$ cat config.mk
export PLATFORM = ihp-sg13g2
export DESIGN_NAME = voice_scheduler_flat
export DESIGN_NICKNAME = d
export VERILOG_FILES = /design/src/rtl/voice_scheduler_pkg.sv /design/src/rtl/voice_scheduler_if.sv /design/src/rtl/voice_scheduler_phase_bank.sv /design/src/rtl/voice_scheduler.sv /design/src/flat_wrapper.sv
export SDC_FILE = /design/constraint.sdc
export NUM_CORES = 1
export LEC_CHECK = 0
export ABC_CLOCK_PERIOD_IN_PS = 2400
export BUFFER_PORTS_ARGS = -buffer_cell sg13g2_buf_4
export CAP_MARGIN = 20
export CORE_MARGIN = 22
export CORE_UTILIZATION = 55
export CTS_CLUSTER_DIAMETER = 30
export DETAILED_ROUTE_END_ITERATION = 10
export GPL_ROUTABILITY_DRIVEN = 0
export GPL_TIMING_DRIVEN = 0
export PLACE_DENSITY_LB_ADDON = 0.15
export RECOVER_POWER = 50
export SETUP_SLACK_MARGIN = 0.5
export SLEW_MARGIN = 40
export SYNTH_ARGS = -nofsm -noshare
export SYNTH_HDL_FRONTEND = slang
export SYNTH_SLANG_ARGS = --single-unit
export TNS_END_PERCENT = 5
$ cat constraint.sdc
create_clock -name clk -period 2.4 [get_ports clk]
set_clock_uncertainty 0.15 [all_clocks]
set_input_delay 0.48 -clock clk [delete_from_list [all_inputs] [get_ports clk]]
set_output_delay 0.48 -clock clk [all_outputs]
set_load 0.005 [all_outputs]
$ cat src/rtl/voice_scheduler_pkg.sv
// Shared definitions for the voice scheduler slice: default widths, the
// derived accumulator width and the frame FSM state encoding.
package voice_scheduler_pkg;

   localparam int DEF_NUM_VOICES = 4;
   localparam int DEF_PHASE_W    = 8;
   localparam int DEF_SAMPLE_W   = 8;
   localparam int DEF_OUT_W      = 16;
   localparam int DEF_DP_LAT     = 2;

   // Width needed to sum num_voices signed samples without overflow.
   function automatic int acc_width(input int sample_w, input int num_voices);
      return sample_w + $clog2(num_voices);
   endfunction

   localparam int DEF_ACC_W = acc_width(DEF_SAMPLE_W, DEF_NUM_VOICES);

   typedef enum logic [1:0] {
      ST_IDLE    = 2'd0,
      ST_ISSUE   = 2'd1,
      ST_DRAIN   = 2'd2,
      ST_PRESENT = 2'd3
   } state_t;

endpackage

$ cat src/rtl/voice_scheduler_if.sv
// Bus bundle between the scheduler, the shared waveform datapath and the
// I2S serializer.
//   dp_req/dp_phase : request to the datapath (scheduler drives)
//   dp_sample       : signed datapath result, DP_LAT cycles after dp_req
//   mix_data/valid  : mixed word to the serializer (scheduler drives)
//   mix_ready       : serializer accepts mix_data
interface voice_scheduler_if #(
   parameter int PHASE_W  = voice_scheduler_pkg::DEF_PHASE_W,
   parameter int SAMPLE_W = voice_scheduler_pkg::DEF_SAMPLE_W,
   parameter int OUT_W    = voice_scheduler_pkg::DEF_OUT_W
);
   logic                dp_req;
   logic [PHASE_W-1:0]  dp_phase;
   logic [SAMPLE_W-1:0] dp_sample;
   logic [OUT_W-1:0]    mix_data;
   logic                mix_valid;
   logic                mix_ready;

   modport master (
      output dp_req, dp_phase, mix_data, mix_valid,
      input  dp_sample, mix_ready
   );

   modport slave (
      input  dp_req, dp_phase, mix_data, mix_valid,
      output dp_sample, mix_ready
   );
endinterface

$ cat src/rtl/voice_scheduler_phase_bank.sv
// Per-voice phase accumulators. One voice is addressed at a time: its phase
// is read combinationally and, when wr_en is set, advanced by wr_inc with
// natural wrap-around.
//   clk, rst  : clock, async active-low reset (phases go to 0)
//   rd_idx    : addressed voice
//   rd_phase  : current phase of the addressed voice
//   wr_en     : advance the addressed voice this cycle
//   wr_inc    : increment applied to the addressed voice
module voice_phase_bank #(
   parameter int NUM_VOICES = voice_scheduler_pkg::DEF_NUM_VOICES,
   parameter int PHASE_W    = voice_scheduler_pkg::DEF_PHASE_W
)(
   input  logic                          clk,
   input  logic                          rst,
   input  logic [$clog2(NUM_VOICES)-1:0] rd_idx,
   output logic [PHASE_W-1:0]            rd_phase,
   input  logic                          wr_en,
   input  logic [PHASE_W-1:0]            wr_inc
);
   logic [PHASE_W-1:0] phase_r [NUM_VOICES];

   assign rd_phase = phase_r[rd_idx];

   // Wrap-add into the addressed voice; all other voices hold.
   always_ff @(posedge clk or negedge rst) begin
      if (!rst) begin
         for (int i = 0; i < NUM_VOICES; i++) begin
            phase_r[i] <= {PHASE_W{1'b0}};
         end
      end else if (wr_en) begin
         phase_r[rd_idx] <= rd_phase + wr_inc;
      end
   end
endmodule

$ cat src/rtl/voice_scheduler.sv
// Time-multiplexes one waveform datapath across NUM_VOICES voices per sample
// period, sums the returned samples and offers the mix to the serializer.
//   clk, rst    : clock, async active-low reset
//   sample_tick : one-cycle pulse starting a sample period
//   voice_en    : per-voice enable
//   voice_inc   : per-voice phase increment, voice i at [i*PHASE_W +: PHASE_W]
//   busy        : frame in progress (any state but IDLE)
//   overrun     : one-cycle pulse, registered, after a dropped tick
//   bus         : datapath request/result and mix valid/ready handshake
module voice_scheduler
   import voice_scheduler_pkg::*;
#(
   parameter int NUM_VOICES = DEF_NUM_VOICES,
   parameter int PHASE_W    = DEF_PHASE_W,
   parameter int SAMPLE_W   = DEF_SAMPLE_W,
   parameter int OUT_W      = DEF_OUT_W,
   parameter int DP_LAT     = DEF_DP_LAT
)(
   input  logic                          clk,
   input  logic                          rst,
   input  logic                          sample_tick,
   input  logic [NUM_VOICES-1:0]         voice_en,
   input  logic [NUM_VOICES*PHASE_W-1:0] voice_inc,
   output logic                          busy,
   output logic                          overrun,
   voice_scheduler_if.master             bus
);
   localparam int ACC_W = acc_width(SAMPLE_W, NUM_VOICES);
   localparam int SHIFT = OUT_W - ACC_W;
   localparam int IDX_W = $clog2(NUM_VOICES);
   localparam int CNT_W = $clog2(NUM_VOICES + DP_LAT);

   state_t                     state_r, state_nxt_s;
   logic [CNT_W-1:0]           cnt_r;
   logic [IDX_W-1:0]           idx_s;
   logic                       last_issue_s, last_drain_s;
   logic                       issue_s, dp_req_s, start_s, handshake_s, overrun_s;
   logic [PHASE_W-1:0]         inc_arr_s [NUM_VOICES];
   logic [PHASE_W-1:0]         rd_phase_s, last_phase_r;
   logic [DP_LAT-1:0]          tag_r;
   logic signed [SAMPLE_W-1:0] samp_s;
   logic signed [ACC_W-1:0]    samp_ext_s, acc_r, acc_nxt_s;
   logic signed [OUT_W-1:0]    mix_ext_s, mix_nxt_s;
   logic [OUT_W-1:0]           mix_data_r;
   logic                       mix_valid_r, busy_r, overrun_r;

   // The slot counter doubles as voice index in ISSUE and drain timer in DRAIN.
   assign idx_s        = cnt_r[IDX_W-1:0];
   assign last_issue_s = (cnt_r == CNT_W'(NUM_VOICES - 1));
   assign last_drain_s = (cnt_r == CNT_W'(DP_LAT - 1));

   voice_phase_bank #(
      .NUM_VOICES (NUM_VOICES),
      .PHASE_W    (PHASE_W)
   ) u_phase_bank (
      .clk      (clk),
      .rst      (rst),
      .rd_idx   (idx_s),
      .rd_phase (rd_phase_s),
      .wr_en    (dp_req_s),
      .wr_inc   (inc_arr_s[idx_s])
   );

   // Unpack the flat increment bus into per-voice words.
   always_comb begin
      for (int i = 0; i < NUM_VOICES; i++) begin
         inc_arr_s[i] = voice_inc[i*PHASE_W +: PHASE_W];
      end
   end

   // FSM state register.
   always_ff @(posedge clk or negedge rst) begin
      if (!rst) begin
         state_r <= ST_IDLE;
      end else begin
         state_r <= state_nxt_s;
      end
   end

   // FSM next-state logic; a tick coinciding with the handshake chains frames.
   always_comb begin
      state_nxt_s = state_r;
      case (state_r)
         ST_IDLE: begin
            if (sample_tick) state_nxt_s = ST_ISSUE;
            else             state_nxt_s = ST_IDLE;
         end
         ST_ISSUE: begin
            if (last_issue_s) state_nxt_s = ST_DRAIN;
            else              state_nxt_s = ST_ISSUE;
         end
         ST_DRAIN: begin
            if (last_drain_s) state_nxt_s = ST_PRESENT;
            else              state_nxt_s = ST_DRAIN;
         end
         ST_PRESENT: begin
            if (bus.mix_ready) begin
               if (sample_tick) state_nxt_s = ST_ISSUE;
               else             state_nxt_s = ST_IDLE;
            end else begin
               state_nxt_s = ST_PRESENT;
            end
         end
         default: state_nxt_s = ST_IDLE;
      endcase
   end

   // FSM output decode: request strobe, frame start and dropped-tick detect.
   always_comb begin
      issue_s     = 1'b0;
      dp_req_s    = 1'b0;
      start_s     = 1'b0;
      handshake_s = 1'b0;
      overrun_s   = 1'b0;
      case (state_r)
         ST_IDLE: begin
            start_s = sample_tick;
         end
         ST_ISSUE: begin
            issue_s   = 1'b1;
            dp_req_s  = voice_en[idx_s];
            overrun_s = sample_tick;
         end
         ST_DRAIN: begin
            overrun_s = sample_tick;
         end
         ST_PRESENT: begin
            handshake_s = bus.mix_ready;
            start_s     = sample_tick & bus.mix_ready;
            overrun_s   = sample_tick & ~bus.mix_ready;
         end
         default: begin
            issue_s = 1'b0;
         end
      endcase
   end

   // Slot counter: restarts on frame start and between ISSUE and DRAIN.
   always_ff @(posedge clk or negedge rst) begin
      if (!rst) begin
         cnt_r <= {CNT_W{1'b0}};
      end else if (start_s) begin
         cnt_r <= {CNT_W{1'b0}};
      end else if (state_r == ST_ISSUE) begin
         cnt_r <= last_issue_s ? {CNT_W{1'b0}} : cnt_r + CNT_W'(1'b1);
      end else if (state_r == ST_DRAIN) begin
         cnt_r <= cnt_r + CNT_W'(1'b1);
      end else begin
         cnt_r <= cnt_r;
      end
   end

   // Tag pipe: dp_req delayed to line up with the returning dp_sample.
   always_ff @(posedge clk or negedge rst) begin
      if (!rst) begin
         tag_r <= {DP_LAT{1'b0}};
      end else begin
         tag_r <= DP_LAT'({tag_r, dp_req_s});
      end
   end

   // Accumulate tagged samples; the final-slot sample is folded into the
   // PRESENT word through acc_nxt_s so no extra cycle is needed.
   always_comb begin
      samp_s     = bus.dp_sample;
      samp_ext_s = ACC_W'(samp_s);
      if (tag_r[DP_LAT-1]) acc_nxt_s = acc_r + samp_ext_s;
      else                 acc_nxt_s = acc_r;
      mix_ext_s  = OUT_W'(acc_nxt_s);
      mix_nxt_s  = mix_ext_s <<< SHIFT;
   end

   // Accumulator, mix word, phase hold and status outputs.
   always_ff @(posedge clk or negedge rst) begin
      if (!rst) begin
         acc_r        <= {ACC_W{1'b0}};
         mix_data_r   <= {OUT_W{1'b0}};
         mix_valid_r  <= 1'b0;
         last_phase_r <= {PHASE_W{1'b0}};
         busy_r       <= 1'b0;
         overrun_r    <= 1'b0;
      end else begin
         acc_r        <= start_s ? {ACC_W{1'b0}} : acc_nxt_s;
         last_phase_r <= issue_s ? rd_phase_s : last_phase_r;
         busy_r       <= (state_nxt_s != ST_IDLE);
         overrun_r    <= overrun_s;
         if ((state_r == ST_DRAIN) && last_drain_s) begin
            mix_data_r  <= mix_nxt_s;
            mix_valid_r <= 1'b1;
         end else if (handshake_s) begin
            mix_valid_r <= 1'b0;
         end else begin
            mix_valid_r <= mix_valid_r;
         end
      end
   end

   assign bus.dp_req    = dp_req_s;
   assign bus.dp_phase  = issue_s ? rd_phase_s : last_phase_r;
   assign bus.mix_data  = mix_data_r;
   assign bus.mix_valid = mix_valid_r;
   assign busy          = busy_r;
   assign overrun       = overrun_r;
endmodule

$ cat src/flat_wrapper.sv
// flat-port wrapper written by rule: the top's interface ports become plain ports
module voice_scheduler_flat import voice_scheduler_pkg::*;
#(
   parameter int NUM_VOICES = DEF_NUM_VOICES,
   parameter int PHASE_W    = DEF_PHASE_W,
   parameter int SAMPLE_W   = DEF_SAMPLE_W,
   parameter int OUT_W      = DEF_OUT_W,
   parameter int DP_LAT     = DEF_DP_LAT
)
  (clk, rst, sample_tick, voice_en, voice_inc, busy, overrun, bus_dp_req, bus_dp_phase, bus_mix_data, bus_mix_valid, bus_dp_sample, bus_mix_ready);
  voice_scheduler_if #(.PHASE_W(PHASE_W), .SAMPLE_W(SAMPLE_W), .OUT_W(OUT_W)) bus_i ();
  input  logic clk;
  input  logic rst;
  input  logic sample_tick;
  input  logic [NUM_VOICES-1:0] voice_en;
  input  logic [NUM_VOICES*PHASE_W-1:0] voice_inc;
  output logic busy;
  output logic overrun;
  output wire logic [$bits(bus_i.dp_req)-1:0] bus_dp_req;
  output wire logic [$bits(bus_i.dp_phase)-1:0] bus_dp_phase;
  output wire logic [$bits(bus_i.mix_data)-1:0] bus_mix_data;
  output wire logic [$bits(bus_i.mix_valid)-1:0] bus_mix_valid;
  input wire logic [$bits(bus_i.dp_sample)-1:0] bus_dp_sample;
  input wire logic [$bits(bus_i.mix_ready)-1:0] bus_mix_ready;
  assign bus_dp_req = bus_i.dp_req;
  assign bus_dp_phase = bus_i.dp_phase;
  assign bus_mix_data = bus_i.mix_data;
  assign bus_mix_valid = bus_i.mix_valid;
  assign bus_i.dp_sample = bus_dp_sample;
  assign bus_i.mix_ready = bus_mix_ready;
  voice_scheduler #(.NUM_VOICES(NUM_VOICES), .PHASE_W(PHASE_W), .SAMPLE_W(SAMPLE_W), .OUT_W(OUT_W), .DP_LAT(DP_LAT)) u_core (.clk(clk), .rst(rst), .sample_tick(sample_tick), .voice_en(voice_en), .voice_inc(voice_inc), .busy(busy), .overrun(overrun), .bus(bus_i));
endmodule
### Word level (Yosys, flattened, before mapping)

Index checks and enable logic that the tools add are counted.

* flip-flop bits (word level): 70
* latch bits: 0
* bits in writable memories: 0
* bits in read-only memories: 0
* input port bits: 48
* output and inout bits: 28
* logic and storage cells: 65
* memories: 0

* add/subtract/negate cells: 3
* multiply operators: 0
* divide/modulo/power cells: 0
* magnitude comparators: 3
* equality and inequality tests: 5
* shifts and indexed selects: 0
* multiplexer cells: 30
* bitwise logic cells: 4
* reduce and logical (&&, ||, !) cells: 7

Operators by type and width (number)
* $mux 8: 6
* $bmux 8 s2: 2
* $bwmux 32: 1
* $mux 10: 2
* $demux 8 s2: 1
* $mux 3: 4
* $add 10x8->10: 1
* $add 8x8->8: 1
* $mux 1: 8
* $pmux 2 s4: 1
* $eq 2x2->1 const B: 2
* $mux 2: 2
* $pmux 1 s2: 2
* $reduce_bool 2->1: 2
* $add 3x1->3 const B: 1
* $eq 3x1->1 const B: 1
* $eq 3x2->1 const B: 1
* $ge 3x3->1 const B: 1
* $lt 2x3->1 const B: 1
* $lt 3x1->1 const B: 1
* $not 2->3: 1
* $reduce_bool 3->1: 1
* $and 1x1->1: 2
* $bmux 1 s2: 1
* 5 further kinds: 6

### Logic depth before layout (Yosys ltp)

Gate-level depths: netlist of run 1.

* depth in word-level cells: 6
* mapped depth: 10
* depth with buffers taken out: 7

### Modules after synthesis

A second synthesis of run 1 with hierarchy kept.

* cells, all modules: 427
* area total of the unflattened synthesis: 7380.9 um2

By module, submodules not included
* voice_scheduler: instances 1, cells each 223, area an instance 3939.0 um2, sequential area each 1861.6 um2
* voice_phase_bank: instances 1, cells each 204, area an instance 3441.9 um2, sequential area each 1567.6 um2

### Least setup slack after synthesis of run 1

OpenSTA, ideal clock, no wires.

* kind: input -> register
* from: input bus_dp_sample[2]
* to: register u_core.mix_data_r[14] (netlist: u_core.bus.mix_data[14])
* library setup time: 0.122 ns
* data arrival time: 1.464 ns
* required time: 2.128 ns
* path slack: 0.664 ns
* stages on the path: 8
* path buffers: 1
* cells stage by stage: a21o_1 > a21oi_1 > nand3_1 > a22oi_1 > buf_1 > mux2_1 > xnor2_1 > mux2_1

* word-level cells in the longest chain between the ends: 2

Ends and longest elaborated chain
* start: declaration: RTL line flat_wrapper.sv:23 `input wire logic [$bits(bus_i.dp_sample)-1:0] bus_dp_sample;`
* $add 10x8->10: RTL line voice_scheduler.sv:167 `if (tag_r[DP_LAT-1]) acc_nxt_s = acc_r + samp_ext_s;`
* $mux 10: RTL line voice_scheduler.sv:167
* end signal: assignment: RTL line voice_scheduler.sv:177 `mix_data_r <= {OUT_W{1'b0}};`
* end signal: assignment: RTL line voice_scheduler.sv:188 `mix_data_r <= mix_nxt_s;`
* end: declaration: RTL line voice_scheduler.sv:44 `logic [OUT_W-1:0] mix_data_r;`

No other way between the ends.
A chain may end at the register's enable or synchronous reset.

### Worst setup path in the final report of run 1

* from: register u_core.state_r[0]
* to: output bus_dp_phase[3]

* word-level cells in the longest chain between the ends: 3

Ends and longest elaborated chain
* start: declaration: RTL line voice_scheduler.sv:33 `state_t state_r, state_nxt_s;`
* start signal: assignment: RTL line voice_scheduler.sv:76 `state_r <= state_nxt_s;`
* $eq 2x1->1: RTL line voice_scheduler.sv:115 `case (state_r)`
* $mux 1: RTL line voice_scheduler.sv:115
* $mux 8
* end: declaration: RTL line flat_wrapper.sv:20 `output wire logic [$bits(bus_i.dp_phase)-1:0] bus_dp_phase;`

No other way between the ends.

==> impl_metrics.env, run 1 <==
export IMPL_dr_first_iter_drc_count=212
export IMPL_critical_path_class="reg2out"
export IMPL_tns_ps=0
export IMPL_post_synth_num_cell_types=33
export IMPL_synth_mux_area_share_pct=13.25
export IMPL_syn_inst=390
export IMPL_vias_per_cell=6.201
export IMPL_critPathCaptureType="output port"
export IMPL_fin_crit_ps=2002
export IMPL_num_rows=29
export IMPL_violations="max-fanout violations"
export IMPL_critPathMaxStageDelay_ps=180
export IMPL_clockRootBuffer="buf_4"
export IMPL_htree_levels=4
export IMPL_regToRegStartpoint="u_core.cnt_r[0]"
export IMPL_status="complete, but fails checks"
export IMPL_crit_chain="buf_1 -> buf_1 -> nor2b_1 -> buf_1 -> buf_8 -> mux2_1 -> buf_4"
export IMPL_n_fill_cell=518
export IMPL_numClockSinks=70
export IMPL_crit_start="u_core.state_r[0]"
export IMPL_p_int_w=0.004411
export IMPL_r2r_end="u_core.u_phase_bank.phase_r[14]"
export IMPL_hold_path_startpoint="u_core.tag_r[0]"
export IMPL_reg2reg_slack_ps=470
export IMPL_drc=0
export IMPL_power_density_mw_per_mm2=691.2
export IMPL_setup_viol=0
export IMPL_track_usage_pct=8.275
export IMPL_p_leak_nw=282.5
export IMPL_layout_common_cells="69 x buf_4, 68 x dfrbpq_1, 65 x buf_1"
export IMPL_diodes=0
export IMPL_path_clk_slew_ps=30
export IMPL_dieArea_mm2=0.02479
export IMPL_core_area_mm2=0.01242
export IMPL_layout_drive_gt1_share_pct=20.26
export IMPL_share_comb_of_total_power_pct=47.5
export IMPL_clkPwrFrac_pct=13.4
export IMPL_stdcell_area_mm2=0.009195
export IMPL_cp_data_arrival_time_ps=1370
export IMPL_grt_max_degree=17
export IMPL_synth_compound_area_share_pct=10.92
export IMPL_hpwlAfterDp_um=10710
export IMPL_rsz0062_at_grt="true"
export IMPL_cts_buffers=17
export IMPL_grt_pass1_vias=3459
export IMPL_ant_nets=0
export IMPL_drv_fanout=1
export IMPL_fp_dieH_um=157.5
export IMPL_layout_commonest_cell="buf_4"
export IMPL_yosysWarnings=1
export IMPL_avgSynthCellArea_um2=18.15
export IMPL_drv_cap=0
export IMPL_critPathSlowestCell="mux2_1"
export IMPL_cp_start_kind="flop"
export IMPL_seqPwrFrac_pct=39.1
export IMPL_drt_wl_total_um=14710
export IMPL_synthFlopType="dfrbpq_1"
export IMPL_yosys_area_share_simple_pct=16.48
export IMPL_synth_comb_area_leader="simple AND/OR/NAND/NOR gates"
export IMPL_ys_seq_elements=70
export IMPL_nNetsFinal=583
export IMPL_min_path_type="reg2reg"
export IMPL_holdPathStages=0
export IMPL_cts_hold_buffers=0
export IMPL_cpMostUsedCell="buf_1"
export IMPL_post_dp_cell_area_mm2=0.008314
export IMPL_nWellTaps=0
export IMPL_tightestPinTransition_ps=248.4
export IMPL_yosysSeqAreaShare_pct=48.44
export IMPL_critPathMaxFanout=8
export IMPL_grt_overflow=0
export IMPL_min_period_over_period_pct=83.42
export IMPL_clock_latency_ps=340
export IMPL_fmax_ghz=0.4995
export IMPL_min_to="u_core.tag_r[1]"
export IMPL_avgRoutedWirePerCell_um=27.10
export IMPL_max_slew_margin_pct=90.09
export IMPL_num_io_pins=76
export IMPL_reg2reg_depth=11
export IMPL_antenna_found_initial=0
export IMPL_initial_core_util_pct=57.01
export IMPL_final_max_slew_viol_count=0
export IMPL_synthXorXnorAreaFrac_pct=5.331
export IMPL_swShare_pct=30.59
export IMPL_first_pass_iters=4
export IMPL_p_switching_w=0.001944
export IMPL_grt_pass1_wl_um=22640
export IMPL_syn_area_mm2=0.007080
export IMPL_die_w_um=157.5
export IMPL_clk_path_buf_depth=2
export IMPL_area_growth_pct=29.88
export IMPL_worstPathRequired_ps=1770
export IMPL_via_count=3367
export IMPL_final_hold_viol_count=0
export IMPL_peakVddDrop_uv=7990
export IMPL_cts_tree="built"
export IMPL_io_buffers=69
## routing by layer
layer	wire, um	up-vias	part of all wire (%)	global-route usage, %
Metal1	-	1717	-	-
Metal4	473	0	3.2	0.07561
Metal5	0	-	0	0
Metal2	8394	1558	57	23.23
Metal3	5845	92	40	11.29
## sequential cells by signal, indices dropped and copies added, names as in the netlist
| signal | count |
|---|---|
| u_core.u_phase_bank.phase_r | 32 |
| u_core.acc_r | 10 |
| u_core.bus.mix_data | 10 |
| u_core.last_phase_r | 8 |
| u_core.cnt_r | 3 |
| u_core.state_r | 2 |
| u_core.tag_r | 2 |
| u_core.bus.mix_valid | 1 |
| u_core.busy | 1 |
| u_core.overrun | 1 |
## worst max-delay path by stage
stage                                           end  slack [ps]  cells past startpoint
floorplan                   u_core.bus.mix_data[14]         660                      8
global placement    u_core.u_phase_bank.phase_r[31]         430                      7
detailed placement          u_core.bus.mix_data[13]         260                     11
CTS                                 bus_dp_phase[4]         470                      7
global route                        bus_dp_phase[3]         280                      7
finish                              bus_dp_phase[3]         400                      7
## final cells by class
class / instances / area, um^2 / area share, %
Clock buffer: 17 / 391.9 / 4.262
Tie cell: 6 / 43.55 / 0.4736
Inverter: 8 / 45.36 / 0.4933
Clock inverter: 10 / 54.43 / 0.5919
Multi-Input combinational cell: 279 / 3255 / 35.40
Sequential cell: 70 / 3433 / 37.33
Buffer: 32 / 404.6 / 4.400
Timing Repair Buffer: 121 / 1568 / 17.05
## cell usage after synthesis, drive strengths merged (2+ instances only)
master,n,area [um^2]
dfrbpq,70,3429
o21ai,45,408.2
and2,6,54.43
nand3b,2,25.40
mux2,16,290.3
nand2,51,370.1
nand4,4,43.55
nor3,5,52.62
nand3,11,99.79
nor2b,7,63.50
a221oi,2,29.03
nor2,37,268.5
inv,8,43.55
nand2b,8,72.58
a21o,6,76.20
or2,3,27.22
mux4,17,647.7
a21oi,22,205.0
buf,32,344.7
and3,2,25.40
a22oi,5,54.24
xor2,12,174.2
xnor2,14,203.2
## kinds of logic after synthesis
group	Yosys count
AOI/OAI and AO/OA	80
and+or+nand+nor	140
buffers and inverters	40
xor gates and xnor gates	26
DFF	70
other	1
muxes	33
## stage by stage
step | hold WS [ps] | utilization (%) | power, W | instances | worst slack, ps
floorplan | 33.58 | - | 0.004299 | 395 | 664.2
global placement | 35.79 | 65.37 | 0.004968 | 464 | 433.3
detailed placement | 35.91 | 66.95 | 0.005106 | 491 | 256.2
CTS | 45.97 | 73.67 | 0.006265 | 535 | 470.4
global route | 50.86 | 74.05 | 0.006693 | 543 | 284.4
finish | 45.55 | 74.05 | 0.006355 | 543 | 397.9
## power groups by stage
| stage | Sequential [W] | Combinational, W | Clock, W |
|---|---|---|---|
| floorplan | 0.00245 | 0.00185 | 0 |
| global placement | 0.00248 | 0.00249 | 0 |
| detailed placement | 0.00249 | 0.00262 | 0 |
| CTS | 0.00248 | 0.00292 | 0.000869 |
| global route | 0.00252 | 0.00326 | 0.000917 |
| finish | 0.00248 | 0.00302 | 0.000853 |
## timing repair
action / in CTS / in global routing
setup endpoints to repair: 36 / 25
pin swaps: 1 / 5
setup buffers: 17 / 8
gates resized for setup: 29 / 1
## worst max-delay path, delay by kind of cell (launching register included)
kind          cells  cell delay [ps]
mux               1              180
buf+inv           5              540
simple gates      1              150
flops             1              170
No activity file was read; power rests on OpenSTA's default activity.
==> inputs of run 2 (changes only) <==
--- a/config.mk
+++ b/config.mk
@@ -5,11 +5,12 @@
 export SDC_FILE = /design/constraint.sdc
 export NUM_CORES = 1
 export LEC_CHECK = 0
-export ABC_CLOCK_PERIOD_IN_PS = 2400
+export ABC_AREA = 1
+export ABC_CLOCK_PERIOD_IN_PS = 1800
 export BUFFER_PORTS_ARGS = -buffer_cell sg13g2_buf_4
 export CAP_MARGIN = 20
 export CORE_MARGIN = 22
-export CORE_UTILIZATION = 55
+export CORE_UTILIZATION = 50
 export CTS_CLUSTER_DIAMETER = 30
 export DETAILED_ROUTE_END_ITERATION = 10
 export GPL_ROUTABILITY_DRIVEN = 0
==> constraint.sdc (replaced) <==
create_clock -name clk -period 1.8 [get_ports clk]
set_clock_uncertainty 0.15 [all_clocks]
set_input_delay 0.36 -clock clk [delete_from_list [all_inputs] [get_ports clk]]
set_output_delay 0.36 -clock clk [all_outputs]
set_load 0.005 [all_outputs]
==> run 2 against run 1 <==
- flip-flop and latch count stayed put
- sequential share of layout area is 0.12 points higher
- via count is 3.7% higher
- the run ends with max-fanout violations, negative setup slack unresolved
- critical path type is now reg2reg
- global-route usage is 0.075 points lower
- clock-buffer cell count stayed put
- worst setup slack worse by 610 ps
- first-iteration DRC count is 2.8% higher
==> impl_metrics.env, run 2 <==
export IMPL_status="complete, but fails checks"
export IMPL_violations="max-fanout violations, negative setup slack"
export IMPL_avgSynthCellArea_um2=15.37
export IMPL_nWellTaps=0
export IMPL_vias_per_cell=5.818
export IMPL_grt_pass1_vias=3553
export IMPL_fin_crit_ps=2011
export IMPL_layout_commonest_cell="buf_4"
export IMPL_dp_cells=531
export IMPL_worstPathRequired_ps=1860
export IMPL_first_pass_iters=4
export IMPL_drt_wl_total_um=15350
export IMPL_cp_data_arrival_time_ps=2070
export IMPL_finish_utilization_pct=70.57
export IMPL_cts_tree="built"
export IMPL_grt_busiest_layer="Metal2"
export IMPL_nNetsFinal=640
export IMPL_yosys_area_top_type="dfrbpq_1"
export IMPL_gr_usage_metal3_pct=11.12
export IMPL_largest_reg_flops=32
export IMPL_cts_hold_buffers=0
export IMPL_final_cells=600
export IMPL_setup_ws_ps=-210.9
export IMPL_wl_metal4_um=642
export IMPL_metal2_usage_pct=22.88
export IMPL_yosysWarnings=1
export IMPL_n_fill_cell=609
export IMPL_path_clk_slew_ps=30
export IMPL_clock_latency_ps=330
export IMPL_setup_viol=26
export IMPL_initial_core_util_pct=50.70
export IMPL_metal4_usage_pct=0.3046
export IMPL_tightestPinTransition_ps=255.3
export IMPL_rsz0062_at_grt="true"
export IMPL_yosys_top_cells_area="dfrbpq_1 52%, nand2_1 7.8%, nor2_1 7.7%"
export IMPL_avgRoutedWirePerCell_um=25.59
export IMPL_grt_pass1_wl_um=23570
export IMPL_ys_seq_elements=70
export IMPL_antenna_found_initial=0
export IMPL_max_slew_margin_pct=89.82
export IMPL_post_synth_num_cell_types=25
export IMPL_cp_start_kind="flop"
export IMPL_hpwlAfterDp_um=11150
export IMPL_dr_first_iter_drc_count=218
export IMPL_htree_levels=4
export IMPL_core_area_mm2=0.01301
export IMPL_dieArea_mm2=0.02523
export IMPL_final_hold_viol_count=0
export IMPL_drc=0
export IMPL_drt_metal2_wl_um=8915
export IMPL_min_period_over_period_pct=111.7
export IMPL_tns_ps=-2900
export IMPL_min_path_type="reg2reg"
export IMPL_drv_cap=0
export IMPL_numClockSinks=70
export IMPL_yosysSeqAreaShare_pct=52.00
export IMPL_netlist_top_cells_count="71 x nand2_1, 70 x dfrbpq_1, 70 x nor2_1, 48 x a21oi_1, 27 x inv_1"
export IMPL_syn_area_mm2=0.006595
export IMPL_synth_top_area_share_pct=52.00
export IMPL_post_synth_top_count_cell="nand2_1"
export IMPL_diodes=0
export IMPL_clk_path_buf_depth=2
export IMPL_critPathCaptureType="flop"
export IMPL_final_max_slew_viol_count=0
export IMPL_num_rows=30
export IMPL_num_io_pins=76
export IMPL_critPathMaxFanout=8
export IMPL_critical_path_class="reg2reg"
export IMPL_layout_drive_gt1_share_pct=30.00
export IMPL_drv_fanout=1
export IMPL_grt_max_degree=17
export IMPL_seqCellArea_mm2=0.003438
export IMPL_fp_dieH_um=158.9
export IMPL_ant_nets=0
export IMPL_top_register="u_core.u_phase_bank.phase_r"
export IMPL_via_count=3491
export IMPL_reg2reg_slack_ps=-210
export IMPL_die_w_um=158.9
export IMPL_syn_inst=429
export IMPL_layout_common_cells="71 x buf_4, 65 x dfrbpq_1, 58 x nor2_1"
export IMPL_synthFlopType="dfrbpq_1"
export IMPL_metal3_length_um=5793
export IMPL_area_growth_pct=39.20
export IMPL_cts_buffers=17
export IMPL_track_usage_pct=8.200
export IMPL_io_buffers=69
export IMPL_worst_hold_slack_ps=42.86
export IMPL_multi_input_area_mm2=0.002961
export IMPL_clockRootBuffer="buf_4"
export IMPL_grt_overflow=0
export IMPL_fmax_ghz=0.4973
==> run 2: metal layers <==
layer,up-vias,part of all wire (%)
Metal1,1800,-
Metal2,1586,58
Metal4,0,4.2
Metal3,105,38
Metal5,-,0
==> run 2: cell type report <==
type / count / share of cell area (%)
Multi-Input combinational cell: 310 / 32.25
Buffer: 20 / 2.688
Timing Repair Buffer: 139 / 20.38
Clock inverter: 10 / 0.5929
Clock buffer: 17 / 4.269
Sequential cell: 70 / 37.45
Tie cell: 6 / 0.4743
Inverter: 28 / 1.897
==> run 2: repair_timing <==
item / in CTS / in global routing
resized for setup: 67 / 27
pin swaps: 37 / 38
endpoints found under the setup margin: 69 / 70
setup buffers: 34 / 8
==> run 2: metrics by stage <==
stage / area (um^2) / setup slack, ps
2_1_floorplan: 6702 / 183.0
3_3_place_gp: 7704 / -247.2
3_5_place_dp: 7907 / -805.8
4_1_cts: 8965 / -128.7
5_1_grt: 9181 / -390.7
6_report: 9181 / -210.9
==> run 2: kinds of logic after synthesis <==
| family | count (synthesis) | synth area share (%) |
|---|---|---|
| and+or+nand+nor | 193 | 23.00 |
| xor gates and xnor gates | 24 | 5.282 |
| other | 1 | 0.1101 |
| DFF | 70 | 52.00 |
| buffers and inverters | 48 | 5.255 |
| AOI/OAI and AO/OA | 88 | 12.98 |
| muxes | 5 | 1.376 |
==> run 2: final timing paths <==
path	startpoint	endpoint	cells past startpoint
setup / recovery	u_core.cnt_r[0]	u_core.u_phase_bank.phase_r[7]	16
hold / removal	u_core.tag_r[0]	u_core.tag_r[1]	0
setup reg to reg	u_core.cnt_r[0]	u_core.u_phase_bank.phase_r[7]	16
hold reg to reg	u_core.tag_r[0]	u_core.tag_r[1]	0
max in group asynchronous	rst	u_core.acc_r[4]	4
min in group asynchronous	rst	u_core.u_phase_bank.phase_r[16]	3
==> run 2: critical path, stage by stage, from the launching register on <==
cell	delay, ps
dfrbpq_2	230
buf_1	90
nor2_2	50
buf_8	90
buf_4	90
buf_8	90
a221oi_1	160
buf_2	130
buf_1	90
xnor2_1	130
nand2_2	70
nand2_2	50
nand2_2	60
nand3_1	60
nand3_1	180
nand3_1	110
nand2_1	50
Power of run 2 is left out: the tool's default activity adds up to more than one toggle a clock period on the data nets, which glitch-free logic cannot reach.
==> inputs of run 3 (changes only) <==
==> constraint.sdc (replaced) <==
create_clock -name clk -period 1.8 [get_ports clk]
set_clock_uncertainty 0.15 [all_clocks]
set_input_delay 0.36 -clock clk [delete_from_list [all_inputs] [get_ports clk]]
set_output_delay 0.36 -clock clk [all_outputs]
set_load 0.1 [all_outputs]
==> run 3 against run 2 <==
- the flow still finishes with violations (max-fanout violations, negative setup slack)
- cell count shrank 0.50%
- critical endpoint is now bus_dp_phase[2]
- die area is the same
- global-route usage grew 0.21 points
- sequential share of layout area shrank 0.57 points
- clock-buffer cell count is the same
- non-clock buffer count shrank 3
- design area grew 1.5%
- core utilization grew 1.0 points
==> impl_metrics.env, run 3 (synthesized netlist as in run 2, its figures left out) <==
export IMPL_status="complete, but fails checks"
export IMPL_violations="max-fanout violations, negative setup slack"
export IMPL_crit_start="u_core.cnt_r[1]"
export IMPL_path_clk_slew_ps=30
export IMPL_via_count=3487
export IMPL_area_growth_pct=41.27
export IMPL_io_buffers=69
export IMPL_layout_drive_gt1_share_pct=30.32
export IMPL_cts_buffers=17
export IMPL_num_rows=30
export IMPL_core_area_mm2=0.01301
export IMPL_max_slew_margin_pct=89.06
export IMPL_vias_per_cell=5.841
export IMPL_fin_crit_ps=1961
export IMPL_holdPathStages=0
export IMPL_nNetsFinal=637
export IMPL_numClockSinks=70
export IMPL_metal3_length_um=6124
export IMPL_final_cells=597
export IMPL_antenna_found_initial=0
export IMPL_min_period_over_period_pct=108.9
export IMPL_track_usage_pct=8.406
export IMPL_ant_nets=0
export IMPL_diodes=0
export IMPL_top_register="u_core.u_phase_bank.phase_r"
export IMPL_critical_path_class="reg2out"
export IMPL_regToRegStartpoint="u_core.cnt_r[1]"
export IMPL_drv_fanout=1
export IMPL_cp_start_kind="flop"
export IMPL_nWellTaps=0
export IMPL_hpwlAfterDp_um=11260
export IMPL_fmax_ghz=0.5100
export IMPL_clk_path_buf_depth=2
export IMPL_first_pass_iters=4
export IMPL_htree_levels=4
export IMPL_critPathSlowestCell="dfrbpq_2"
export IMPL_grt_max_degree=17
export IMPL_final_max_slew_viol_count=0
export IMPL_clockRootBuffer="buf_4"
export IMPL_grt_pass1_vias=3583
export IMPL_dp_cells=530
export IMPL_tightestPinTransition_ps=274.2
export IMPL_grt_pass1_wl_um=24070
export IMPL_drt_wl_total_um=15340
export IMPL_layout_common_cells="66 x buf_4, 66 x dfrbpq_1, 55 x nor2_1"
export IMPL_largest_reg_flops=32
export IMPL_pre_cts_ws_ps=-463.5
export IMPL_final_hold_viol_count=0
export IMPL_grt_overflow=0
export IMPL_fp_dieH_um=158.9
export IMPL_tns_ps=-2860
export IMPL_crit_chain="buf_8 -> buf_16 -> nor2_2 -> buf_8 -> nand2_2 -> o21ai_1 -> nor2_2 -> buf_1 -> buf_4 -> a21oi_2 -> buf_8"
export IMPL_drt_metal2_wl_um=8749
export IMPL_critPathMaxFanout=5
export IMPL_drc=0
export IMPL_dr_first_iter_drc_count=226
export IMPL_critPathCaptureType="output port"
export IMPL_cts_tree="built"
export IMPL_initial_core_util_pct=50.70
export IMPL_critPathMaxStageDelay_ps=200
export IMPL_wl_metal4_um=468
export IMPL_rsz0062_at_grt="true"
export IMPL_n_fill_cell=576
export IMPL_die_w_um=158.9
export IMPL_clock_latency_ps=340
export IMPL_worstPathRequired_ps=1290
export IMPL_cp_data_arrival_time_ps=1450
export IMPL_worst_hold_slack_ps=44.41
export IMPL_reg2reg_depth=18
export IMPL_setup_viol=29
export IMPL_drv_cap=0
export IMPL_avgRoutedWirePerCell_um=25.70
export IMPL_hold_path_startpoint="u_core.tag_r[0]"
export IMPL_dieArea_mm2=0.02523
export IMPL_min_path_type="reg2reg"
export IMPL_num_io_pins=76
export IMPL_setup_ws_ps=-160.6
export IMPL_cpMostUsedCell="buf_8"
## run 3: cell types whose count changed in the layout (fill, tap and decap cells not counted), moves of 5 or more
| cell | delta |
|---|---|
| a21oi_2 | +6 |
| buf_16 | +5 |
| buf_4 | -5 |
| a21oi_1 | -6 |
| buf_1 | +5 |
| buf_2 | -7 |
## run 3: layout make-up
| class | instances | area [um^2] | share of cell area (%) |
|---|---|---|---|
| clock inverters | 10 | 54.43 | 0.5842 |
| flip-flops and latches | 70 | 3436 | 36.88 |
| multi-input cells | 310 | 2997 | 32.17 |
| plain buffers | 20 | 310.3 | 3.330 |
| clock buffers | 17 | 391.9 | 4.206 |
| repair buffers | 136 | 1920 | 20.60 |
| inverters | 28 | 163.3 | 1.753 |
| tie cells | 6 | 43.55 | 0.4674 |
## run 3: worst paths after layout
| check | end | slack (ps) |
|---|---|---|
| min | u_core.tag_r[1] | 40 |
| max | bus_dp_phase[2] | -160 |
| min in group asynchronous | u_core.state_r[0] | 330 |
| min reg2reg | u_core.tag_r[1] | 40 |
| max reg2reg | u_core.u_phase_bank.phase_r[10] | -140 |
| max in group asynchronous | u_core.bus.mix_data[13] | 860 |
## run 3: routing by layer
metal	GRT usage (%)	share of wire (%)
Metal2	23.24	57
Metal3	11.67	40
Metal4	0.1791	3.1
Metal5	0	0
## run 3: what timing repair did
item,in CTS,in global routing
setup buffers,36,4
pin swaps,27,27
resized for setup,82,10
setup endpoints to repair,70,64
hold buffers,0,0
## run 3: per-stage QoR
stage,util (%),area (um^2)
floorplan,-,6788
global placement,59.87,7789
detailed placement,61.38,7985
CTS,71.10,9250
global route,71.62,9317
finish,71.62,9317
## run 3: worst max-delay path: cells and delay by family (launching register included)
family | cells | cell delay, ps
buffers and inverters | 6 | 540
and+or+nand+nor | 3 | 230
DFF | 1 | 200
AOI/OAI and AO/OA | 2 | 150
Power of run 3 is left out for the same reason.
